This run uses the IHP SG13G2 PDK with a modified .lib file. The gates' delay, capacitance and power values were changed, so the results differ from those of the original IHP SG13G2. The other PDK files (.lef, .gds, wire RC) are unchanged.

===== src/rtl/cpu_seq_pkg.sv =====
// rtl/cpu_seq_pkg.sv - shared state encoding and opcode constants for the cpu sequencer
package cpu_seq_pkg;

  typedef enum logic [2:0] {
    S_HALT    = 3'd0,
    S_FETCH   = 3'd1,
    S_EXEC1   = 3'd2,
    S_EXEC2   = 3'd3,
    S_STOPPED = 3'd4
  } seq_state_t;

  localparam logic [3:0] OP_LDA = 4'b0000;
  localparam logic [3:0] OP_STA = 4'b0001;
  localparam logic [3:0] OP_ADD = 4'b0010;
  localparam logic [3:0] OP_SUB = 4'b0011;
  localparam logic [3:0] OP_AND = 4'b0100;
  localparam logic [3:0] OP_OR  = 4'b0101;
  localparam logic [3:0] OP_JMP = 4'b0110;
  localparam logic [3:0] OP_STP = 4'b0111;
  localparam logic [3:0] OP_LDI = 4'b1000;
  localparam logic [3:0] OP_LSL = 4'b1001;
  localparam logic [3:0] OP_LSR = 4'b1010;
  localparam logic [3:0] OP_ASR = 4'b1011;

endpackage


===== src/rtl/seq_counter.sv =====
// rtl/seq_counter.sv - wrapping up-counter with synchronous clear and count enable
module seq_counter #(
  parameter int W = 16
) (
  input  logic         clk,
  input  logic         rst_n,
  input  logic         clr,
  input  logic         en,
  output logic [W-1:0] count
);

  always_ff @(posedge clk) begin
    if (!rst_n || clr)
      count <= '0;
    else if (en)
      count <= count + 1'b1;
  end

endmodule


===== src/rtl/cpu_sequencer.sv =====
// rtl/cpu_sequencer.sv - run-control FSM producing FETCH/EXEC1/EXEC2 strobes plus cycle/instruction counters
// Optional breakpoint halt at instruction boundaries is enabled by SEQ_BREAKPOINT_EN.
module cpu_sequencer #(
  parameter int         CNT_W  = 16,
  parameter int         ADDR_W = 12,
  parameter logic [3:0] OP_STP = cpu_seq_pkg::OP_STP
) (
  input  logic              clk,
  input  logic              rst_n,
  input  logic              run,
  input  logic              step,
  input  logic              halt_req,
  input  logic              restart,
  input  logic [3:0]        IR,
  input  logic              EXTRA,
  input  logic [ADDR_W-1:0] pc,
  input  logic              bp_en,
  input  logic [ADDR_W-1:0] bp_addr,
  output logic              FETCH,
  output logic              EXEC1,
  output logic              EXEC2,
  output logic              halted,
  output logic              stopped,
  output logic              bp_hit,
  output logic [CNT_W-1:0]  cyc_cnt,
  output logic [CNT_W-1:0]  ins_cnt
);
  import cpu_seq_pkg::*;

  seq_state_t state, state_nxt;
  logic       step_flag, step_nxt;
  logic       at_b;
  logic       bp_match;

`ifdef SEQ_BREAKPOINT_EN
  assign bp_match = bp_en && (pc == bp_addr);
`else
  assign bp_match = 1'b0;
  logic unused_bp;
  assign unused_bp = &{1'b0, bp_en, bp_addr, pc};
`endif

  always_ff @(posedge clk) begin
    if (!rst_n) begin
      state     <= S_HALT;
      step_flag <= 1'b0;
    end else begin
      state     <= state_nxt;
      step_flag <= step_nxt;
    end
  end

  always_comb begin
    state_nxt = state;
    step_nxt  = step_flag;
    at_b      = 1'b0;
    case (state)
      S_HALT: begin
        if (step || (run && !halt_req)) begin
          state_nxt = S_FETCH;
          step_nxt  = step;
        end
      end
      S_FETCH:   state_nxt = S_EXEC1;
      S_EXEC1: begin
        if (EXTRA) state_nxt = S_EXEC2;
        else       at_b      = 1'b1;
      end
      S_EXEC2:   at_b = 1'b1;
      S_STOPPED: if (restart) state_nxt = S_HALT;
      default:   state_nxt = S_HALT;
    endcase
    // Instruction boundary: STP beats breakpoint beats the ordinary stop conditions.
    if (at_b) begin
      step_nxt = 1'b0;
      if (IR == OP_STP)
        state_nxt = S_STOPPED;
      else if (bp_match || step_flag || halt_req || !run)
        state_nxt = S_HALT;
      else
        state_nxt = S_FETCH;
    end
  end

`ifdef SEQ_BREAKPOINT_EN
  logic bp_q;
  always_ff @(posedge clk) begin
    if (!rst_n)
      bp_q <= 1'b0;
    else if (state == S_HALT && state_nxt == S_FETCH)
      bp_q <= 1'b0;
    else if (at_b && IR != OP_STP && bp_match)
      bp_q <= 1'b1;
  end
  assign bp_hit = bp_q;
`else
  assign bp_hit = 1'b0;
`endif

  assign FETCH   = (state == S_FETCH);
  assign EXEC1   = (state == S_EXEC1);
  assign EXEC2   = (state == S_EXEC2);
  assign halted  = (state == S_HALT) || (state == S_STOPPED);
  assign stopped = (state == S_STOPPED);

  seq_counter #(.W(CNT_W)) u_cyc_cnt (
    .clk   (clk),
    .rst_n (rst_n),
    .clr   (1'b0),
    .en    (FETCH || EXEC1 || EXEC2),
    .count (cyc_cnt)
  );

  seq_counter #(.W(CNT_W)) u_ins_cnt (
    .clk   (clk),
    .rst_n (rst_n),
    .clr   (1'b0),
    .en    (at_b),
    .count (ins_cnt)
  );

endmodule

===== config.mk =====
export PLATFORM = ihp-sg13g2
export DESIGN_NAME = cpu_sequencer
export DESIGN_NICKNAME = d
export VERILOG_FILES = /design/src/rtl/cpu_seq_pkg.sv /design/src/rtl/seq_counter.sv /design/src/rtl/cpu_sequencer.sv
export SDC_FILE = /design/constraint.sdc
export NUM_CORES = 1
export LEC_CHECK = 0
export BUFFER_PORTS_ARGS = -buffer_cell sg13g2_buf_2
export CAP_MARGIN = 20
export CORE_MARGIN = 25
export CORE_UTILIZATION = 45
export CTS_BUF_LIST = sg13g2_buf_8
export DETAILED_ROUTE_END_ITERATION = 8
export LIB_FILES = /design/modified/sg13g2_stdcell_typ_1p20V_25C.lib
export PLACE_DENSITY = 0.85
export SLEW_MARGIN = 20
export SYNTH_ARGS = -nofsm -noshare
export SYNTH_HDL_FRONTEND = slang
export SYNTH_SLANG_ARGS = --single-unit

===== constraint.sdc =====
create_clock -name clk -period 2.8 [get_ports clk]
set_clock_uncertainty 0.1 [all_clocks]
set_input_delay 0.14 -clock clk [delete_from_list [all_inputs] [get_ports clk]]
set_output_delay 0.14 -clock clk [all_outputs]
set_load 0.05 [all_outputs]

===== ihp-sg13g2_excerpts/config.mk =====
# Excerpt of ihp-sg13g2/config.mk
# A value set with ?= is a default, which the design's own settings replace.
export DONT_USE_CELLS += \
sg13g2_lgcp_1 \
sg13g2_sighold \
sg13g2_slgcp_1 \
sg13g2_dfrbp_2
export IO_PLACER_V ?= Metal2
export IO_PLACER_H ?= Metal3
export MIN_ROUTING_LAYER    ?= Metal2
export MAX_ROUTING_LAYER    ?= Metal5

===== ihp-sg13g2_excerpts/tech.lef =====
# Excerpt of ihp-sg13g2/lef/sg13g2_tech.lef
LAYER Metal2
  TYPE ROUTING ;
  DIRECTION VERTICAL ;
  PITCH 0.48 ;
  WIDTH 0.20 ;
END Metal2
LAYER Metal3
  TYPE ROUTING ;
  DIRECTION HORIZONTAL ;
  PITCH 0.42 ;
  WIDTH 0.20 ;
END Metal3
LAYER Metal4
  TYPE ROUTING ;
  DIRECTION VERTICAL ;
  PITCH 0.48 ;
  WIDTH 0.20 ;
END Metal4
LAYER Metal5
  TYPE ROUTING ;
  DIRECTION HORIZONTAL ;
  PITCH 0.42 ;
  WIDTH 0.20 ;
END Metal5
# Excerpt of ihp-sg13g2/lef/sg13g2_stdcell.lef
SITE CoreSite
  CLASS CORE ;
  SIZE 0.48 BY 3.78 ;
END CoreSite

===== ihp-sg13g2_excerpts/setRC.tcl =====
# Excerpt of ihp-sg13g2/setRC.tcl
# kohm/um and pF/um, for estimates until the routed wires are extracted.
set_layer_rc -layer Metal2 -resistance 2.53519E-03 -capacitance 1.69121E-04
set_layer_rc -layer Metal3 -resistance 1.54329E-03 -capacitance 1.82832E-04
set_layer_rc -layer Metal4 -resistance 6.31424E-04 -capacitance 1.66454E-04
set_layer_rc -layer Metal5 -resistance 6.84051E-04 -capacitance 8.57431E-05
set_wire_rc -signal -resistance 2.07259E-03 -capacitance 1.73072E-04
set_wire_rc -clock -resistance 2.48603E-03 -capacitance 1.44812E-04

===== ihp-sg13g2_excerpts/modified/cells.lib =====
/* Modified .lib (not the original IHP SG13G2 values) */
/* Excerpt of the modified library that the flow read. Cells: for some kinds of gate, the type with
   the most instances after synthesis (run 1). Some cells of the worst setup path after layout (run
   1) are included. Some of that path's arcs have their delay table, with only the index points near
   the path's slews and loads. Of an arc's conditions, only those that set its delay on the path are
   kept. The other tables are samples, cut to their first index points. Other cells, attributes and
   tables are omitted. */
/* /design/modified/sg13g2_stdcell_typ_1p20V_25C.lib (modified) */
library (sg13g2_stdcell_typ_1p20V_25C) {
  delay_model : table_lookup;
  capacitive_load_unit (1,pf);
  leakage_power_unit : "1pW";
  time_unit : "1ns";
  voltage_unit : "1V";
  input_threshold_pct_fall : 50;
  input_threshold_pct_rise : 50;
  nom_voltage : 1.2;
  output_threshold_pct_fall : 50;
  output_threshold_pct_rise : 50;
  slew_lower_threshold_pct_fall : 20;
  slew_lower_threshold_pct_rise : 20;
  slew_upper_threshold_pct_fall : 80;
  slew_upper_threshold_pct_rise : 80;
  power_lut_template (POWER_7x7ds1) {
    variable_1 : input_transition_time;
    variable_2 : total_output_net_capacitance;
  }
  lu_table_template (TIMING_DELAY_7x7ds1) {
    variable_1 : input_net_transition;
    variable_2 : total_output_net_capacitance;
  }
  power_lut_template (passive_POWER_7x1ds1) {
    variable_1 : input_transition_time;
  }
  cell (sg13g2_a21oi_1) {
    area : 9.072;
    cell_leakage_power : 157.978;
    pin (Y) {
      direction : "output";
      function : "!((A1*A2)+B1)";
      max_capacitance : 0.3;
      timing () {
        related_pin : "A1";
        timing_sense : negative_unate;
        timing_type : combinational;
        cell_rise (TIMING_DELAY_7x7ds1) {
          index_1 ("0.0186, 0.0966");
          index_2 ("0.001, 0.0234");
          values ( \
            "0.045972, 0.175129", \
            "0.0711948, 0.206939" \
          );
        }
      }
    }
    pin (A1) {
      direction : "input";
      capacitance : 0.00355643;
    }
    pin (A2) {
      direction : "input";
      capacitance : 0.0035984;
    }
    pin (B1) {
      direction : "input";
      capacitance : 0.00339638;
    }
  }
  cell (sg13g2_and2_1) {
    area : 9.072;
    cell_leakage_power : 330.264;
    pin (X) {
      direction : "output";
      function : "(A*B)";
      max_capacitance : 0.3;
      timing () {
        related_pin : "A";
        timing_sense : positive_unate;
        timing_type : combinational;
        cell_rise (TIMING_DELAY_7x7ds1) {
          index_1 ("0.0186, 0.0966, 0.174");
          index_2 ("0.001, 0.0234, 0.039");
          values ( \
            "0.102098, 0.208026, 0.275329", \
            "0.15167, 0.259097, 0.326283", \
            "0.184201, 0.2929, 0.360434" \
          );
        }
      }
    }
    pin (A) {
      direction : "input";
      capacitance : 0.00233916;
    }
    pin (B) {
      direction : "input";
      capacitance : 0.00233323;
    }
  }
  cell (sg13g2_buf_1) {
    area : 7.2576;
    cell_leakage_power : 146.722;
    pin (X) {
      direction : "output";
      function : "A";
      max_capacitance : 0.3;
      timing () {
        related_pin : "A";
        timing_sense : positive_unate;
        timing_type : combinational;
        cell_rise (TIMING_DELAY_7x7ds1) {
          index_1 ("0.0186, 0.0966, 0.174");
          index_2 ("0.001, 0.0234, 0.039");
          values ( \
            "0.0521859, 0.121081, 0.166836", \
            "0.087123, 0.156689, 0.202519", \
            "0.108977, 0.179318, 0.22506" \
          );
        }
      }
    }
    pin (A) {
      direction : "input";
      capacitance : 0.00194652;
    }
  }
  cell (sg13g2_dfrbpq_1) {
    area : 48.9888;
    cell_leakage_power : 1133.35;
    pin (Q) {
      direction : "output";
      function : "IQ";
      max_capacitance : 0.3;
      timing () {
        related_pin : "CLK";
        timing_sense : non_unate;
        timing_type : rising_edge;
        cell_rise (TIMING_DELAY_7x7ds1) {
          index_1 ("0.0186, 0.0966");
          index_2 ("0.0234, 0.039");
          values ( \
            "0.272514, 0.325793", \
            "0.319433, 0.372855" \
          );
        }
      }
    }
    pin (CLK) {
      direction : "input";
      capacitance : 0.00293586;
      internal_power () {
        rise_power (passive_POWER_7x1ds1) {
          index_1 ("0.0186, 0.0966, 0.174");
          values ( \
            "0.00773276, 0.00746235, 0.00748083" \
          );
        }
      }
    }
    pin (D) {
      direction : "input";
      capacitance : 0.0015048;
    }
    pin (RESET_B) {
      direction : "input";
      capacitance : 0.00539186;
    }
    ff (IQ,IQN) {
      clear : "RESET_B'";
      clocked_on : "CLK";
      next_state : "D";
    }
  }
  cell (sg13g2_inv_1) {
    area : 5.4432;
    cell_leakage_power : 77.4939;
    pin (Y) {
      direction : "output";
      function : "!(A)";
      max_capacitance : 0.3;
      timing () {
        related_pin : "A";
        timing_sense : negative_unate;
        timing_type : combinational;
        cell_rise (TIMING_DELAY_7x7ds1) {
          index_1 ("0.0186, 0.0966, 0.174");
          index_2 ("0.001, 0.0234");
          values ( \
            "0.0207703, 0.0857459", \
            "0.0402317, 0.128653", \
            "0.0499539, 0.16264" \
          );
        }
      }
    }
    pin (A) {
      direction : "input";
      capacitance : 0.00255203;
    }
  }
  cell (sg13g2_mux2_1) {
    area : 18.144;
    cell_leakage_power : 413.85;
    pin (X) {
      direction : "output";
      function : "(!S*A0)+(S*A1)";
      max_capacitance : 0.3;
      timing () {
        related_pin : "S";
        timing_sense : negative_unate;
        timing_type : combinational;
        when : "(A0 * !A1)";
        cell_fall (TIMING_DELAY_7x7ds1) {
          index_1 ("0.174, 0.3294");
          index_2 ("0.001, 0.0234, 0.039");
          values ( \
            "0.33435, 0.448335, 0.511303", \
            "0.387143, 0.50129, 0.564086" \
          );
        }
      }
      internal_power () {
        related_pin : "S";
        rise_power (POWER_7x7ds1) {
          index_1 ("0.0186, 0.0966, 0.174");
          index_2 ("0.001, 0.0234, 0.039");
          values ( \
            "0.00907677, 0.00945737, 0.00948487", \
            "0.00898543, 0.00934673, 0.00940513", \
            "0.00895423, 0.00924473, 0.00930633" \
          );
        }
      }
    }
    pin (A0) {
      direction : "input";
      capacitance : 0.00266933;
    }
    pin (A1) {
      direction : "input";
      capacitance : 0.00276923;
    }
    pin (S) {
      direction : "input";
      capacitance : 0.0048483;
    }
  }
  cell (sg13g2_nand2_1) {
    area : 7.2576;
    cell_leakage_power : 111.306;
    pin (Y) {
      direction : "output";
      function : "!(A*B)";
      max_capacitance : 0.3;
    }
    pin (A) {
      direction : "input";
      capacitance : 0.00265506;
    }
    pin (B) {
      direction : "input";
      capacitance : 0.00273987;
    }
  }
  cell (sg13g2_nand4_1) {
    area : 10.8864;
    pin (Y) {
      direction : "output";
      function : "!(A*B*C*D)";
      max_capacitance : 0.3;
      timing () {
        related_pin : "A";
        timing_sense : negative_unate;
        timing_type : combinational;
        cell_fall (TIMING_DELAY_7x7ds1) {
          index_1 ("0.174, 0.3294, 0.6408");
          index_2 ("0.001, 0.0234");
          values ( \
            "0.17798, 0.529804", \
            "0.224114, 0.634942", \
            "0.291704, 0.802141" \
          );
        }
      }
    }
    pin (A) {
      direction : "input";
      capacitance : 0.00264135;
    }
    pin (B) {
      direction : "input";
      capacitance : 0.00276951;
    }
    pin (C) {
      direction : "input";
      capacitance : 0.00278674;
    }
    pin (D) {
      direction : "input";
      capacitance : 0.00275939;
    }
  }
  cell (sg13g2_nor2_1) {
    area : 7.2576;
    cell_leakage_power : 97.8497;
    pin (Y) {
      direction : "output";
      function : "!(A+B)";
      max_capacitance : 0.3;
      internal_power () {
        related_pin : "B";
        rise_power (POWER_7x7ds1) {
          index_1 ("0.0186, 0.0966, 0.174");
          index_2 ("0.001, 0.0234");
          values ( \
            "0.00281261, 0.00333868", \
            "0.00270757, 0.00301975", \
            "0.0029016, 0.0029919" \
          );
        }
      }
    }
    pin (A) {
      direction : "input";
      capacitance : 0.00346638;
    }
    pin (B) {
      direction : "input";
      capacitance : 0.00332773;
    }
  }
  cell (sg13g2_nor4_1) {
    area : 10.8864;
    pin (Y) {
      direction : "output";
      function : "!(A+B+C+D)";
      max_capacitance : 0.3;
      timing () {
        related_pin : "A";
        timing_sense : negative_unate;
        timing_type : combinational;
        cell_rise (TIMING_DELAY_7x7ds1) {
          index_1 ("0.3294, 0.6408");
          index_2 ("0.001, 0.0234");
          values ( \
            "0.302303, 0.771804", \
            "0.3488, 0.867136" \
          );
        }
      }
    }
    pin (A) {
      direction : "input";
      capacitance : 0.00340489;
    }
    pin (B) {
      direction : "input";
      capacitance : 0.00342342;
    }
    pin (C) {
      direction : "input";
      capacitance : 0.00338846;
    }
    pin (D) {
      direction : "input";
      capacitance : 0.00322915;
    }
  }
  cell (sg13g2_o21ai_1) {
    area : 9.072;
    cell_leakage_power : 157.034;
    pin (Y) {
      direction : "output";
      function : "!((A1+A2)*B1)";
      max_capacitance : 0.3;
      timing () {
        related_pin : "A1";
        timing_sense : negative_unate;
        timing_type : combinational;
        cell_rise (TIMING_DELAY_7x7ds1) {
          index_1 ("0.0186, 0.0966, 0.174");
          index_2 ("0.001, 0.0234");
          values ( \
            "0.078873, 0.26388", \
            "0.112511, 0.302118", \
            "0.134383, 0.334843" \
          );
        }
      }
    }
    pin (A1) {
      direction : "input";
      capacitance : 0.00350641;
    }
    pin (A2) {
      direction : "input";
      capacitance : 0.00347422;
    }
    pin (B1) {
      direction : "input";
      capacitance : 0.00333802;
    }
  }
  cell (sg13g2_or2_1) {
    area : 9.072;
    pin (X) {
      direction : "output";
      function : "(A+B)";
      max_capacitance : 0.3;
      timing () {
        related_pin : "A";
        timing_sense : positive_unate;
        timing_type : combinational;
        cell_rise (TIMING_DELAY_7x7ds1) {
          index_1 ("0.174, 0.3294, 0.6408");
          index_2 ("0.0234, 0.039");
          values ( \
            "0.321663, 0.397258", \
            "0.385325, 0.46074", \
            "0.479582, 0.554035" \
          );
        }
      }
    }
    pin (A) {
      direction : "input";
      capacitance : 0.00237;
    }
    pin (B) {
      direction : "input";
      capacitance : 0.00220524;
    }
  }
  cell (sg13g2_or3_1) {
    area : 12.7008;
    cell_leakage_power : 162.158;
    pin (X) {
      direction : "output";
      function : "(A+B+C)";
      max_capacitance : 0.3;
    }
    pin (A) {
      direction : "input";
      capacitance : 0.00249046;
    }
    pin (B) {
      direction : "input";
      capacitance : 0.00242652;
    }
    pin (C) {
      direction : "input";
      capacitance : 0.00230696;
    }
  }
  cell (sg13g2_tiehi) {
    area : 7.2576;
    cell_leakage_power : 68.518;
    pin (L_HI) {
      direction : "output";
      function : "1";
    }
  }
  cell (sg13g2_xor2_1) {
    area : 14.5152;
    cell_leakage_power : 328.974;
    pin (X) {
      direction : "output";
      function : "(A^B)";
      max_capacitance : 0.3;
      timing () {
        related_pin : "A";
        timing_sense : non_unate;
        timing_type : combinational;
        cell_rise (TIMING_DELAY_7x7ds1) {
          index_1 ("0.0186, 0.0966");
          index_2 ("0.001, 0.0234, 0.039");
          values ( \
            "0.0916129, 0.297441, 0.438411", \
            "0.13625, 0.349077, 0.490506" \
          );
        }
      }
    }
    pin (A) {
      direction : "input";
      capacitance : 0.00545801;
    }
    pin (B) {
      direction : "input";
      capacitance : 0.00487883;
    }
  }
}

(results with the modified .lib)
* Cells and area after synthesis (run 1), for the excerpt's cell types
Instances and area:
- dfrbpq_1 | count 36, area of all instances 1763.6 µm²
- nor2_1 | count 31, area of all instances 225.0 µm²
- and2_1 | count 13, area of all instances 117.9 µm²
- nand2_1 | count 13, area of all instances 94.3 µm²
- inv_1 | count 13, area of all instances 70.8 µm²
- a21oi_1 | count 12, area of all instances 108.9 µm²
- mux2_1 | count 9, area of all instances 163.3 µm²
- xor2_1 | count 9, area of all instances 130.6 µm²
- o21ai_1 | count 9, area of all instances 81.6 µm²
- nand4_1 | count 8, area of all instances 87.1 µm²
- or3_1 | count 6, area of all instances 76.2 µm²
- buf_1 | count 5, area of all instances 36.3 µm²
- nor4_1 | count 3, area of all instances 32.7 µm²
- or2_1 | count 1, area of all instances 9.1 µm²
- tiehi | count 1, area of all instances 7.3 µm²
- other types (15) | count 48, area of all instances 524.3 µm²
- total | count 217, area of all instances 3529.0 µm²

* Slew, load and delay along the final worst setup path (run 1)
With extracted wires. A load is pins plus wire; the timer also models wire resistance, so a delay can differ from the table's value at that load.
Start of the path: kind reg-to-reg, launch clock arrival 0.1703 ns
Arcs:
- dfrbpq_1 | arc CLK to Q, edges rise to rise, input wire delay 0.0000 ns, slew at the input 0.0281 ns, load capacitance 0.0368 pF, arc delay 0.3234 ns, output arrival 0.4937 ns
- or2_1 | arc A to X, edges rise to rise, input wire delay 0.0009 ns, slew at the input 0.1898 ns, load capacitance 0.0283 pF, arc delay 0.3517 ns, output arrival 0.8462 ns
- nand4_1 | arc A to Y, edges rise to fall, input wire delay 0.0006 ns, slew at the input 0.2114 ns, load capacitance 0.0203 pF, arc delay 0.5050 ns, output arrival 1.3518 ns
- nor4_1 | arc A to Y, edges fall to rise, input wire delay 0.0003 ns, slew at the input 0.4717 ns, load capacitance 0.0058 pF, arc delay 0.4283 ns, output arrival 1.7804 ns
- mux2_1 | arc S to X, edges rise to fall, input wire delay 0.0001 ns, slew at the input 0.3096 ns, load capacitance 0.0018 pF, arc delay 0.3844 ns, output arrival 2.1648 ns
At the end point: data arrival time 2.1648 ns, required time 2.7174 ns, path slack 0.5526 ns

(results with the modified .lib)
==> results of run 1 <==
[sequential cells by signal, indices dropped and copies added (netlist names)]
register         cells
u_cyc_cnt.count     16
u_ins_cnt.count     16
state                3
step_flag            1
[synth_stat cells (6+ instances only)]
library cell and n:
dfrbpq_1 36, nor2_1 31, and2_1 13, inv_1 13, nand2_1 13, a21oi_1 12
mux2_1 9, nand3_1 9, o21ai_1 9, xor2_1 9, nand4_1 8, nor3_1 8
nand2b_1 6, or3_1 6
[layout by cell type (no fill, tap or decap)]
cell type  instances
tiehi             36
or2_1              1
nor2b_1            2
a21o_1             2
buf_8              9
nand4_1            8
and2_1            13
xor2_1             9
a22oi_1            1
dfrbpq_1          36
inv_1             17
nand2b_1           6
nand3b_1           1
o21ai_1            9
nor3_1             8
buf_2             47
xnor2_1            4
tielo              1
and3_1             4
nor4_1             3
nor2b_2            1
nand3_1            9
nand2_1           13
or4_1              2
or3_1              6
mux2_1             9
buf_1             11
nor2_1            31
and4_1             2
a21oi_1           12
[through the flow]
step,instances,utilization [%],instance area (um2)
finish,313,57.95,4425
global route,313,57.95,4425
CTS,313,57.95,4425
detailed placement,300,54.88,4191
global placement,300,54.88,4191
floorplan,252,-,3783
[cell type report]
| class | instances | area (um2) | area share (%) |
|---|---|---|---|
| Sequential cell | 36 | 1764 | 39.85 |
| Multi-Input combinational cell | 156 | 1582 | 35.75 |
| Timing Repair Buffer | 58 | 506.2 | 11.44 |
| Tie cell | 37 | 268.5 | 6.068 |
| Clock buffer | 9 | 212.3 | 4.797 |
| Inverter | 13 | 70.76 | 1.599 |
| Clock inverter | 4 | 21.77 | 0.4920 |
[power by group]
group	internal, W	total (W)	switching [W]
clock network	0.000180	0.000318	0.000137
registers	0.000497	0.000504	0.00000747
logic	0.0000243	0.0000805	0.0000562
[worst register-to-register path, stage delays in order (launching register included)]
cell and delay [ns]:
dfrbpq_1 0.32, or2_1 0.35, nand4_1 0.51, nor4_1 0.43, mux2_1 0.38
[how the worst max path moves through the flow]
stage	from	end	slack, ns	cells after the start
floorplan	u_ins_cnt.count[6]	u_ins_cnt.count[15]	0.60	4
global placement	state[0]	u_cyc_cnt.count[15]	0.61	4
detailed placement	state[0]	u_cyc_cnt.count[15]	0.58	4
CTS	state[0]	u_cyc_cnt.count[15]	0.56	4
global route	state[0]	u_cyc_cnt.count[15]	0.33	4
finish	state[0]	u_cyc_cnt.count[15]	0.55	4
[layer usage]
metal,up-vias,track usage (%),routed length [um]
Metal4,2,0,98
Metal1,916,-,-
Metal2,713,14.19,4154
Metal5,-,0,0
Metal3,26,6.430,2535
[cell families (layout without fill, tap and decap cells)]
group	Yosys count	count (layout)	share of synthesized area, %
AOI/OAI and AO/OA	24	24	6.426
xor gates and xnor gates	13	13	5.347
buffers and inverters	23	84	4.782
DFF	36	36	49.97
muxes	9	9	4.627
other	2	37	0.4113
and+or+nand+nor	110	110	28.43
==> flow_metrics.tcl, run 1 <==
set metrics [dict create \
    finalCriticalPeriod_ns 2.247 \
    cts_tree "done" \
    initialDrtViolationCount 124 \
    fin_hold_ws_ns 0.1401 \
    dp_hpwl_um 5384 \
    end_kind "flip-flop" \
    run_status "finished clean" \
    area_growth_pct 25.40 \
    cp_max_fo 8 \
    grt_overflow 0 \
    cp_slowest_cell "nand4_1" \
    cp.buffers_inverters 0 \
    synth.avg_cell_area_um2 16.26 \
    yosys_warnings 1 \
    arrival_ns 2.16 \
    antenna_found_initial 0 \
    worstSetupStartpointType "flip-flop" \
    clkSinkCount 36 \
    grt_pass1_vias 1649 \
    max_stage_delay_ns 0.50 \
    setup_violations 0 \
    cts-root-buf "buf_8" \
    grt_util_all_layers_pct 4.925 \
    hold_buffers 0 \
    critPathKind "flip-flop to flip-flop" \
    grt_pass1_wl_um 10630 \
    die-area_mm2 0.01920 \
    drtPass1Iterations 4 \
    drive_above_1_share_pct 18.21 \
    clk_path_buf_depth 2 \
    ant_nets 0 \
    power_density_mw_per_mm2 204.0 \
    grt_setup_unrepaired "no" \
    whs_endpoint "step_flag" \
    hold_viol_final 0 \
    drc 0 \
    portBuffers 47 \
    min_from "step" \
    synthDistinctLibCells 30 \
    antennaDiodeCount 0 \
    leakagePower_nw 284.8 \
    routed_via_density 5.294 \
    grt_max_degree 9 \
    nNetsFinal 347 \
    start_util_pct 46.21 \
    clock_latency_ns 0.17 \
    timing.rr.end "u_cyc_cnt.count[15]" \
    fillers 432 \
    tap_cells 0 \
    yosysTopAreaCellShare_pct 49.97 \
    fin_setup_tns_ns 0 \
    gp_congestion 0.4885 \
    clk_pin_slew_ns 0.03 \
    rr_worst_depth 4 \
    rows 23 \
    core_area_mm2 0.007637 \
    htreeDepth 3 \
    ir_worst_vdd_v 0.002687 \
    synth_area_mm2 0.003529 \
    maxCapViolCount 0 \
    ys_ff_latch 36 \
    die_h_um 138.6 \
    timing.slew.headroom_pct 81.19 \
    numCtsBuffers 9 \
    post_cts_resized 0 \
    postCtsSetupBuffers 0 \
    die_w_um 138.6 \
    crit_path_cell_trace "or2_1 -> nand4_1 -> nor4_1 -> mux2_1" \
    drv_slew 0 \
    crit_family "simple AND/OR/NAND/NOR gates" \
    worst_pin_slew_ns 0.4717 \
    wl_per_cell_um 21.69 \
    post-place-ws_ns 0.5810 \
    fin_crit_sh_pct 80.26 \
    regToRegSetupSlack_ns 0.55 \
    fmax_ghz 0.4450 \
    drt-total-wl_um 6789 \
    fin_ws_ns 0.5526 \
    io_pins 74 \
    synth_ff_type "dfrbpq_1" \
    power_w 0.0009029 \
    synth.area.top_cells "dfrbpq_1 (50%), nor2_1 (6.4%), mux2_1 (4.6%)" \
    drv_fanout 0 \
    synth_top_area_cell "dfrbpq_1" \
    netlist_instances 217 \
    required_ns 2.72 \
    hold_path.class "input port to flip-flop" \
    via_count 1657 \
    synth_seq_area_share_pct 49.97 \
    reg2reg_from "state[0]" \
    min_path_cells 3 \
]
(Power assumes the default switching activity.)
==> run 2: changes to the inputs <==
--- a/config.mk
+++ b/config.mk
@@ -5,6 +5,7 @@
 export SDC_FILE = /design/constraint.sdc
 export NUM_CORES = 1
 export LEC_CHECK = 0
+export ABC_AREA = 1
 export BUFFER_PORTS_ARGS = -buffer_cell sg13g2_buf_2
 export CAP_MARGIN = 20
 export CORE_MARGIN = 25
@@ -12,7 +13,7 @@
 export CTS_BUF_LIST = sg13g2_buf_8
 export DETAILED_ROUTE_END_ITERATION = 8
 export LIB_FILES = /design/modified/sg13g2_stdcell_typ_1p20V_25C.lib
-export PLACE_DENSITY = 0.85
+export PLACE_DENSITY = 0.89
 export SLEW_MARGIN = 20
 export SYNTH_ARGS = -nofsm -noshare
 export SYNTH_HDL_FRONTEND = slang
==> constraint.sdc (replaced) <==
create_clock -name clk -period 2.05 [get_ports clk]
set_clock_uncertainty 0.1 [all_clocks]
set_input_delay 0.1025 -clock clk [delete_from_list [all_inputs] [get_ports clk]]
set_output_delay 0.1025 -clock clk [all_outputs]
set_load 0.05 [all_outputs]
(results with the modified .lib)
==> run 2 against run 1 <==
  * The flow now finishes with violations (negative setup slack)
  * Register-to-register slack worse by 0.73 ns
  * Routed wire length shrank 0.78%
  * Clock power rose by 39%
  * Count of clock-buffer cells in the layout is the same
  * Cell count grew 15%
  * Sequential power grew 39%
  * Combinational power grew 130%
  * Maximum frequency grew 0.77%
  * Die area fell by 4.8%
  * First-iteration DRC count increased by 1.6%
  * Via count rose by 1.1%
  * Largest cell class unchanged
==> flow_metrics.tcl, run 2 <==
set metrics [dict create \
    worstSetupStartpointType "flip-flop" \
    portBuffers 47 \
    nNetsFinal 390 \
    ys_top_cells_by_count "inv_1 (51), dfrbpq_1 (36), nor2_1 (24), o21ai_1 (20)" \
    grtUsagemetal4_pct 0 \
    synth_mux_area_share_pct 0 \
    reg2reg_from "u_cyc_cnt.count[1]" \
    yosysTopAreaCellShare_pct 53.97 \
    post-place-ws_ns -0.2148 \
    setup_violations 9 \
    violations "negative setup slack" \
    fillers 359 \
    dp_hpwl_um 5205 \
    fmax_ghz 0.4484 \
    wl_per_cell_um 18.76 \
    die_h_um 135.2 \
    netlist_instances 219 \
    grt_setup_unrepaired "yes" \
    drv_slew 0 \
    timing.rr.end "u_cyc_cnt.count[14]" \
    yosys.area_share.xor_xnor_pct 0 \
    regArea_mm2 0.001774 \
    ys_ff_latch 36 \
    critPathKind "flip-flop to flip-flop" \
    rr_worst_depth 14 \
    cts_tree "done" \
    dp_cells 331 \
    stdcell_area_mm2 0.004580 \
    switching_share_pct 24.61 \
    power_density_mw_per_mm2 290.4 \
    drtPass1Iterations 4 \
    use_metal2_pct 13.26 \
    synth_ff_type "dfrbpq_1" \
    initialDrtViolationCount 126 \
    crit_path_start "u_cyc_cnt.count[1]" \
    final_common_cell "inv_1" \
    clkSinkCount 36 \
    synth.avg_cell_area_um2 14.92 \
    clk_path_buf_depth 2 \
    die_w_um 135.2 \
    htreeDepth 3 \
    p_switching_w 0.0003273 \
    gr-usage-metal3_pct 7.996 \
    synth_area_mm2 0.003268 \
    drc 0 \
    crit_path_cell_trace "nand3_1 -> buf_2 -> nor2_2 -> nand4_1 -> buf_2 -> nor3_2 -> nand3_1 -> buf_2 -> nor2b_2 -> nand2_2 -> nor2_2 -> buf_2 -> a21oi_2 -> nor2b_1" \
    synth.most_common_cell "inv_1" \
    run_status "finished, violations left" \
    ir_worst_vdd_v 0.002655 \
    hold_path.class "input port to flip-flop" \
    cts-root-buf "buf_8" \
    numCtsBuffers 9 \
    critPathCapture "u_cyc_cnt.count[14]" \
    synthDistinctLibCells 28 \
    maxCapViolCount 0 \
    rows 22 \
    antenna_found_initial 0 \
    clkPwrFrac_pct 33.3 \
    clock_latency_ns 0.17 \
    synth.area.top_cells "dfrbpq_1 (54%), inv_1 (8.5%), o21ai_1 (5.6%)" \
    fin_crit_sh_pct 108.8 \
    hold_buffers 0 \
    finalCriticalPeriod_ns 2.230 \
    timing.slew.headroom_pct 86.88 \
    reg_top3 "u_cyc_cnt.count x16, u_ins_cnt.count x16, state x3" \
    grt_max_degree 9 \
    tap_cells 0 \
    yosys_warnings 1 \
    min_from "rst_n" \
    layout_common_cells "inv_1 (57), buf_2 (56), buf_1 (36), tiehi (36), dfrbpq_1 (30)" \
    synth_seq_area_share_pct 53.97 \
    fin_ws_ns -0.1801 \
    drt-total-wl_um 6736 \
    leakagePower_nw 233.4 \
    drive_above_1_share_pct 26.74 \
    worst_path_most_repeated_cell "buf_2" \
    io_pins 74 \
    routed_via_density 4.669 \
    synth_compound_area_share_pct 11.16 \
    grt_pass1_vias 1667 \
    grt_util_all_layers_pct 5.163 \
    max_stage_delay_ns 0.22 \
    cp_slowest_cell "dfrbpq_2" \
    grt_overflow 0 \
    p_comb_share_pct 14.1 \
    pwr-share-seq_pct 52.6 \
    grt_pass1_wl_um 10130 \
    placedInstanceArea_mm2 0.004189 \
    synth_top_area_cell "dfrbpq_1" \
    synth-simple-area-share_pct 24.71 \
    antennaDiodeCount 0 \
    ant_nets 0 \
    via_count 1676 \
    core_area_mm2 0.007025 \
    gp_congestion 0.5016 \
    multi_input_area_mm2 0.001203 \
    power_w 0.001330 \
    required_ns 1.98 \
    synth_comb_area_leader "simple AND/OR/NAND/NOR gates" \
    grt-busiest-layer "Metal2" \
    die-area_mm2 0.01828 \
    cp_max_fo 5 \
    clk_pin_slew_ns 0.03 \
    hold_viol_final 0 \
    start_util_pct 46.51 \
    end_kind "flip-flop" \
    arrival_ns 2.16 \
    p_int_w 0.001002 \
    area_growth_pct 40.14 \
    worst_pin_slew_ns 0.3290 \
    drv_fanout 0 \
    regToRegSetupSlack_ns -0.18 \
    final-instance-count-excl-fill 359 \
    fin_hold_ws_ns 0.1026 \
]
## run 2: cell types whose count changed in the layout (fill, tap and decap cells not counted), sizes merged, moves of 6 or more
cell	change
and2	-11
buf	+35
xor2	-9
mux2	-9
inv	+42
or3	-6
o21ai	+11
## run 2: layout make-up
class	count	share of cell area (%)
flip-flops and latches	36	38.75
inverters	52	6.339
multi-input cells	125	26.27
repair buffers	93	17.31
clock inverters	7	0.8320
clock buffers	9	4.635
tie cells	37	5.864
## run 2: what timing repair did
action | in CTS | in global routing
resized for setup | 5 | 9
pin swaps | 9 | 9
setup buffers | 2 | 11
endpoints found under the setup margin | 8 | 12
## run 2: worst min-delay path by stage
stage	to	slack, ns	cells after the start
detailed placement	u_cyc_cnt.count[14]	0.27	2
floorplan	u_ins_cnt.count[6]	0.13	2
finish	u_ins_cnt.count[0]	0.10	3
global placement	u_cyc_cnt.count[14]	0.27	2
CTS	u_ins_cnt.count[0]	0.10	3
global route	step_flag	0.11	3
## run 2: worst max-delay path, delay by kind of cell, from the launching register on
kind | cells | cell delay, ns
buf+inv | 4 | 0.52
simple gates | 9 | 1.19
compound gates | 1 | 0.06
flops | 1 | 0.22
## run 2: power groups by stage
stage | Sequential, W | Clock [W] | Combinational (W)
2_1_floorplan | 0.000731 | 0 | 0.000107
6_report | 0.000699 | 0.000443 | 0.000187
4_1_cts | 0.000699 | 0.000455 | 0.000189
3_5_place_dp | 0.000705 | 0 | 0.000188
3_3_place_gp | 0.000705 | 0 | 0.000184
5_1_grt | 0.000701 | 0.000485 | 0.000209
## run 2: kinds of logic (layout without fill, tap and decap cells)
group	count (synthesis)	after routing
buf+inv	56	161
other cells	2	37
flops	36	36
compound gates	38	38
simple gates	87	87
## run 2: stage by stage
stage / utilization (%) / setup TNS, ns
2_1_floorplan: - / -8.521
3_3_place_gp: 59.63 / -0.6024
3_5_place_dp: 59.63 / -0.8778
4_1_cts: 63.58 / -0.7285
5_1_grt: 65.19 / -3.382
6_report: 65.19 / -0.9871
## run 2: layer usage
layer	wire length, um	vias to the layer above	share of wire, %
Metal1	-	956	-
Metal2	3860	683	57
Metal3	2666	37	40
Metal4	209	0	3.1
Metal5	0	-	0
==> run 3: changes to the inputs <==
--- a/config.mk
+++ b/config.mk
@@ -14,7 +14,8 @@
 export DETAILED_ROUTE_END_ITERATION = 8
 export LIB_FILES = /design/modified/sg13g2_stdcell_typ_1p20V_25C.lib
 export PLACE_DENSITY = 0.89
-export SLEW_MARGIN = 20
+export REMOVE_ABC_BUFFERS = 1
+export SLEW_MARGIN = 10
 export SYNTH_ARGS = -nofsm -noshare
 export SYNTH_HDL_FRONTEND = slang
 export SYNTH_SLANG_ARGS = --single-unit
(results with the modified .lib)
==> run 3 against run 2 <==
  * The run still ends with negative setup slack unresolved
  * Worst hold slack better by 0.0086 ns
  * Maximum frequency down 0.11%
  * Count of clock-buffer cells in the layout unchanged
  * Cell count up 2.5%
  * Cell area up 2.1%
  * Sequential power about the same
  * First-iteration DRC count down 4.0%
  * Clock power down 3%
  * Critical endpoint unchanged
==> flow_metrics.tcl, run 3 (same netlist as run 2, synthesis figures left out) <==
set metrics [dict create \
    antenna_found_initial 0 \
    via_count 1759 \
    wl_metal3_um 2598 \
    drtPass1Iterations 4 \
    io_pins 74 \
    power_density_mw_per_mm2 287.2 \
    die_w_um 135.2 \
    grt_overflow 0 \
    arrival_ns 2.16 \
    clk_path_buf_depth 2 \
    drt-total-wl_um 7042 \
    numCtsBuffers 9 \
    highest_layer "Metal5" \
    nNetsFinal 402 \
    core_area_mm2 0.007025 \
    start_util_pct 46.51 \
    hold_viol_final 0 \
    setup_violations 9 \
    clk_pin_slew_ns 0.03 \
    timing.slew.headroom_pct 86.23 \
    worst_pin_slew_ns 0.3452 \
    cts_tree "done" \
    layout_common_cells "buf_2 (60), inv_1 (54), buf_1 (44)" \
    antennaDiodeCount 0 \
    cts-root-buf "buf_8" \
    reg_top3 "u_cyc_cnt.count x16, u_ins_cnt.count x16, state x3" \
    grt_max_degree 9 \
    finalCriticalPeriod_ns 2.233 \
    hold_path.class "input port to flip-flop" \
    dp_hpwl_um 5351 \
    grt_pass1_wl_um 10980 \
    area_growth_pct 43.03 \
    grt_pass1_vias 1759 \
    fin_ws_ns -0.1825 \
    ir_worst_vdd_v 0.002735 \
    die-area_mm2 0.01828 \
    fin_hold_ws_ns 0.1112 \
    violations "negative setup slack" \
    routed_via_density 4.780 \
    drv_slew 0 \
    drive_above_1_share_pct 27.45 \
    htreeDepth 3 \
    end_kind "flip-flop" \
    fmax_ghz 0.4479 \
    critPathKind "flip-flop to flip-flop" \
    leakagePower_nw 225.9 \
    initialDrtViolationCount 121 \
    required_ns 1.97 \
    die_h_um 135.2 \
    run_status "finished, violations left" \
    ant_nets 0 \
    worstSetupStartpointType "flip-flop" \
    drt-metal2-wl_um 4310 \
    fin_crit_sh_pct 108.9 \
    wl_per_cell_um 19.14 \
    grt_setup_unrepaired "yes" \
    grt_util_all_layers_pct 5.522 \
    clkSinkCount 36 \
    cp_max_fo 5 \
    final_common_cell "buf_2" \
    clock_latency_ns 0.17 \
    placedInstanceArea_mm2 0.004186 \
    rows 22 \
    stdcell_area_mm2 0.004674 \
    portBuffers 47 \
    maxCapViolCount 0 \
    wl_metal4_um 118 \
    gp_congestion 0.5301 \
    drv_fanout 0 \
    tap_cells 0 \
    drc 0 \
]
-- run 3: layout make-up --
cell class	count	area [um2]
clock buffer	9	212.3
clock inverter	4	21.77
fill	371	2351
inverter	52	297.6
multi-input combinational	125	1219
sequential	36	1767
tie	37	268.5
timing repair buffer	105	887.2
-- run 3: stage by stage --
step | power (W) | TNS (ns) | setup slack, ns | utilization, % | instances
2_1_floorplan | 0.0008326 | -10.17 | -1.044 | - | 250
3_3_place_gp | 0.0008875 | -0.3992 | -0.07293 | 59.58 | 333
3_5_place_dp | 0.0008940 | -0.9327 | -0.1571 | 59.58 | 333
4_1_cts | 0.001345 | -0.9035 | -0.1815 | 65.13 | 361
5_1_grt | 0.001409 | -3.395 | -0.4247 | 66.53 | 368
6_report | 0.001342 | -1.229 | -0.1825 | 66.53 | 368
-- run 3: path summary, 6_finish.rpt --
path | slack (ns) | startpoint | depth (start not counted) | endpoint
max | -0.18 | u_cyc_cnt.count[2] | 14 | u_cyc_cnt.count[14]
min | 0.11 | step | 3 | step_flag
max reg2reg | -0.18 | u_cyc_cnt.count[2] | 14 | u_cyc_cnt.count[14]
min reg2reg | 0.28 | u_cyc_cnt.count[14] | 2 | u_cyc_cnt.count[14]
-- run 3: report_power, final --
part	total [W]	switching (W)	internal (W)
registers	0.000698	0.00000916	0.000689
logic	0.000213	0.000140	0.0000724
clock network	0.000431	0.000185	0.000246
total	0.00134	0.000334	0.00101
-- run 3: timing repair --
item | in CTS | in global routing
hold buffers | 0 | 0
pin swaps | 2 | 7
setup endpoints to repair | 9 | 17
gates resized for setup | 14 | 12
setup buffers | 16 | 11
-- run 3: worst max-delay path: stages, from the launching register on --
cell and delay (ns):
dfrbpq_1 0.22, nand3_1 0.14, buf_2 0.12, nor2_2 0.08
nand4_1 0.16, buf_2 0.13, nor3_2 0.14, nand3_1 0.17
buf_2 0.13, nor2b_2 0.11, nand2_2 0.13, nor2_2 0.13
buf_2 0.14, a21oi_1 0.07, nor2b_1 0.13
-- run 3: layer usage --
metal	up-vias	GRT usage (%)
Metal5	-	0
Metal4	4	0
Metal3	34	7.502
Metal2	742	15.55
Metal1	979	-
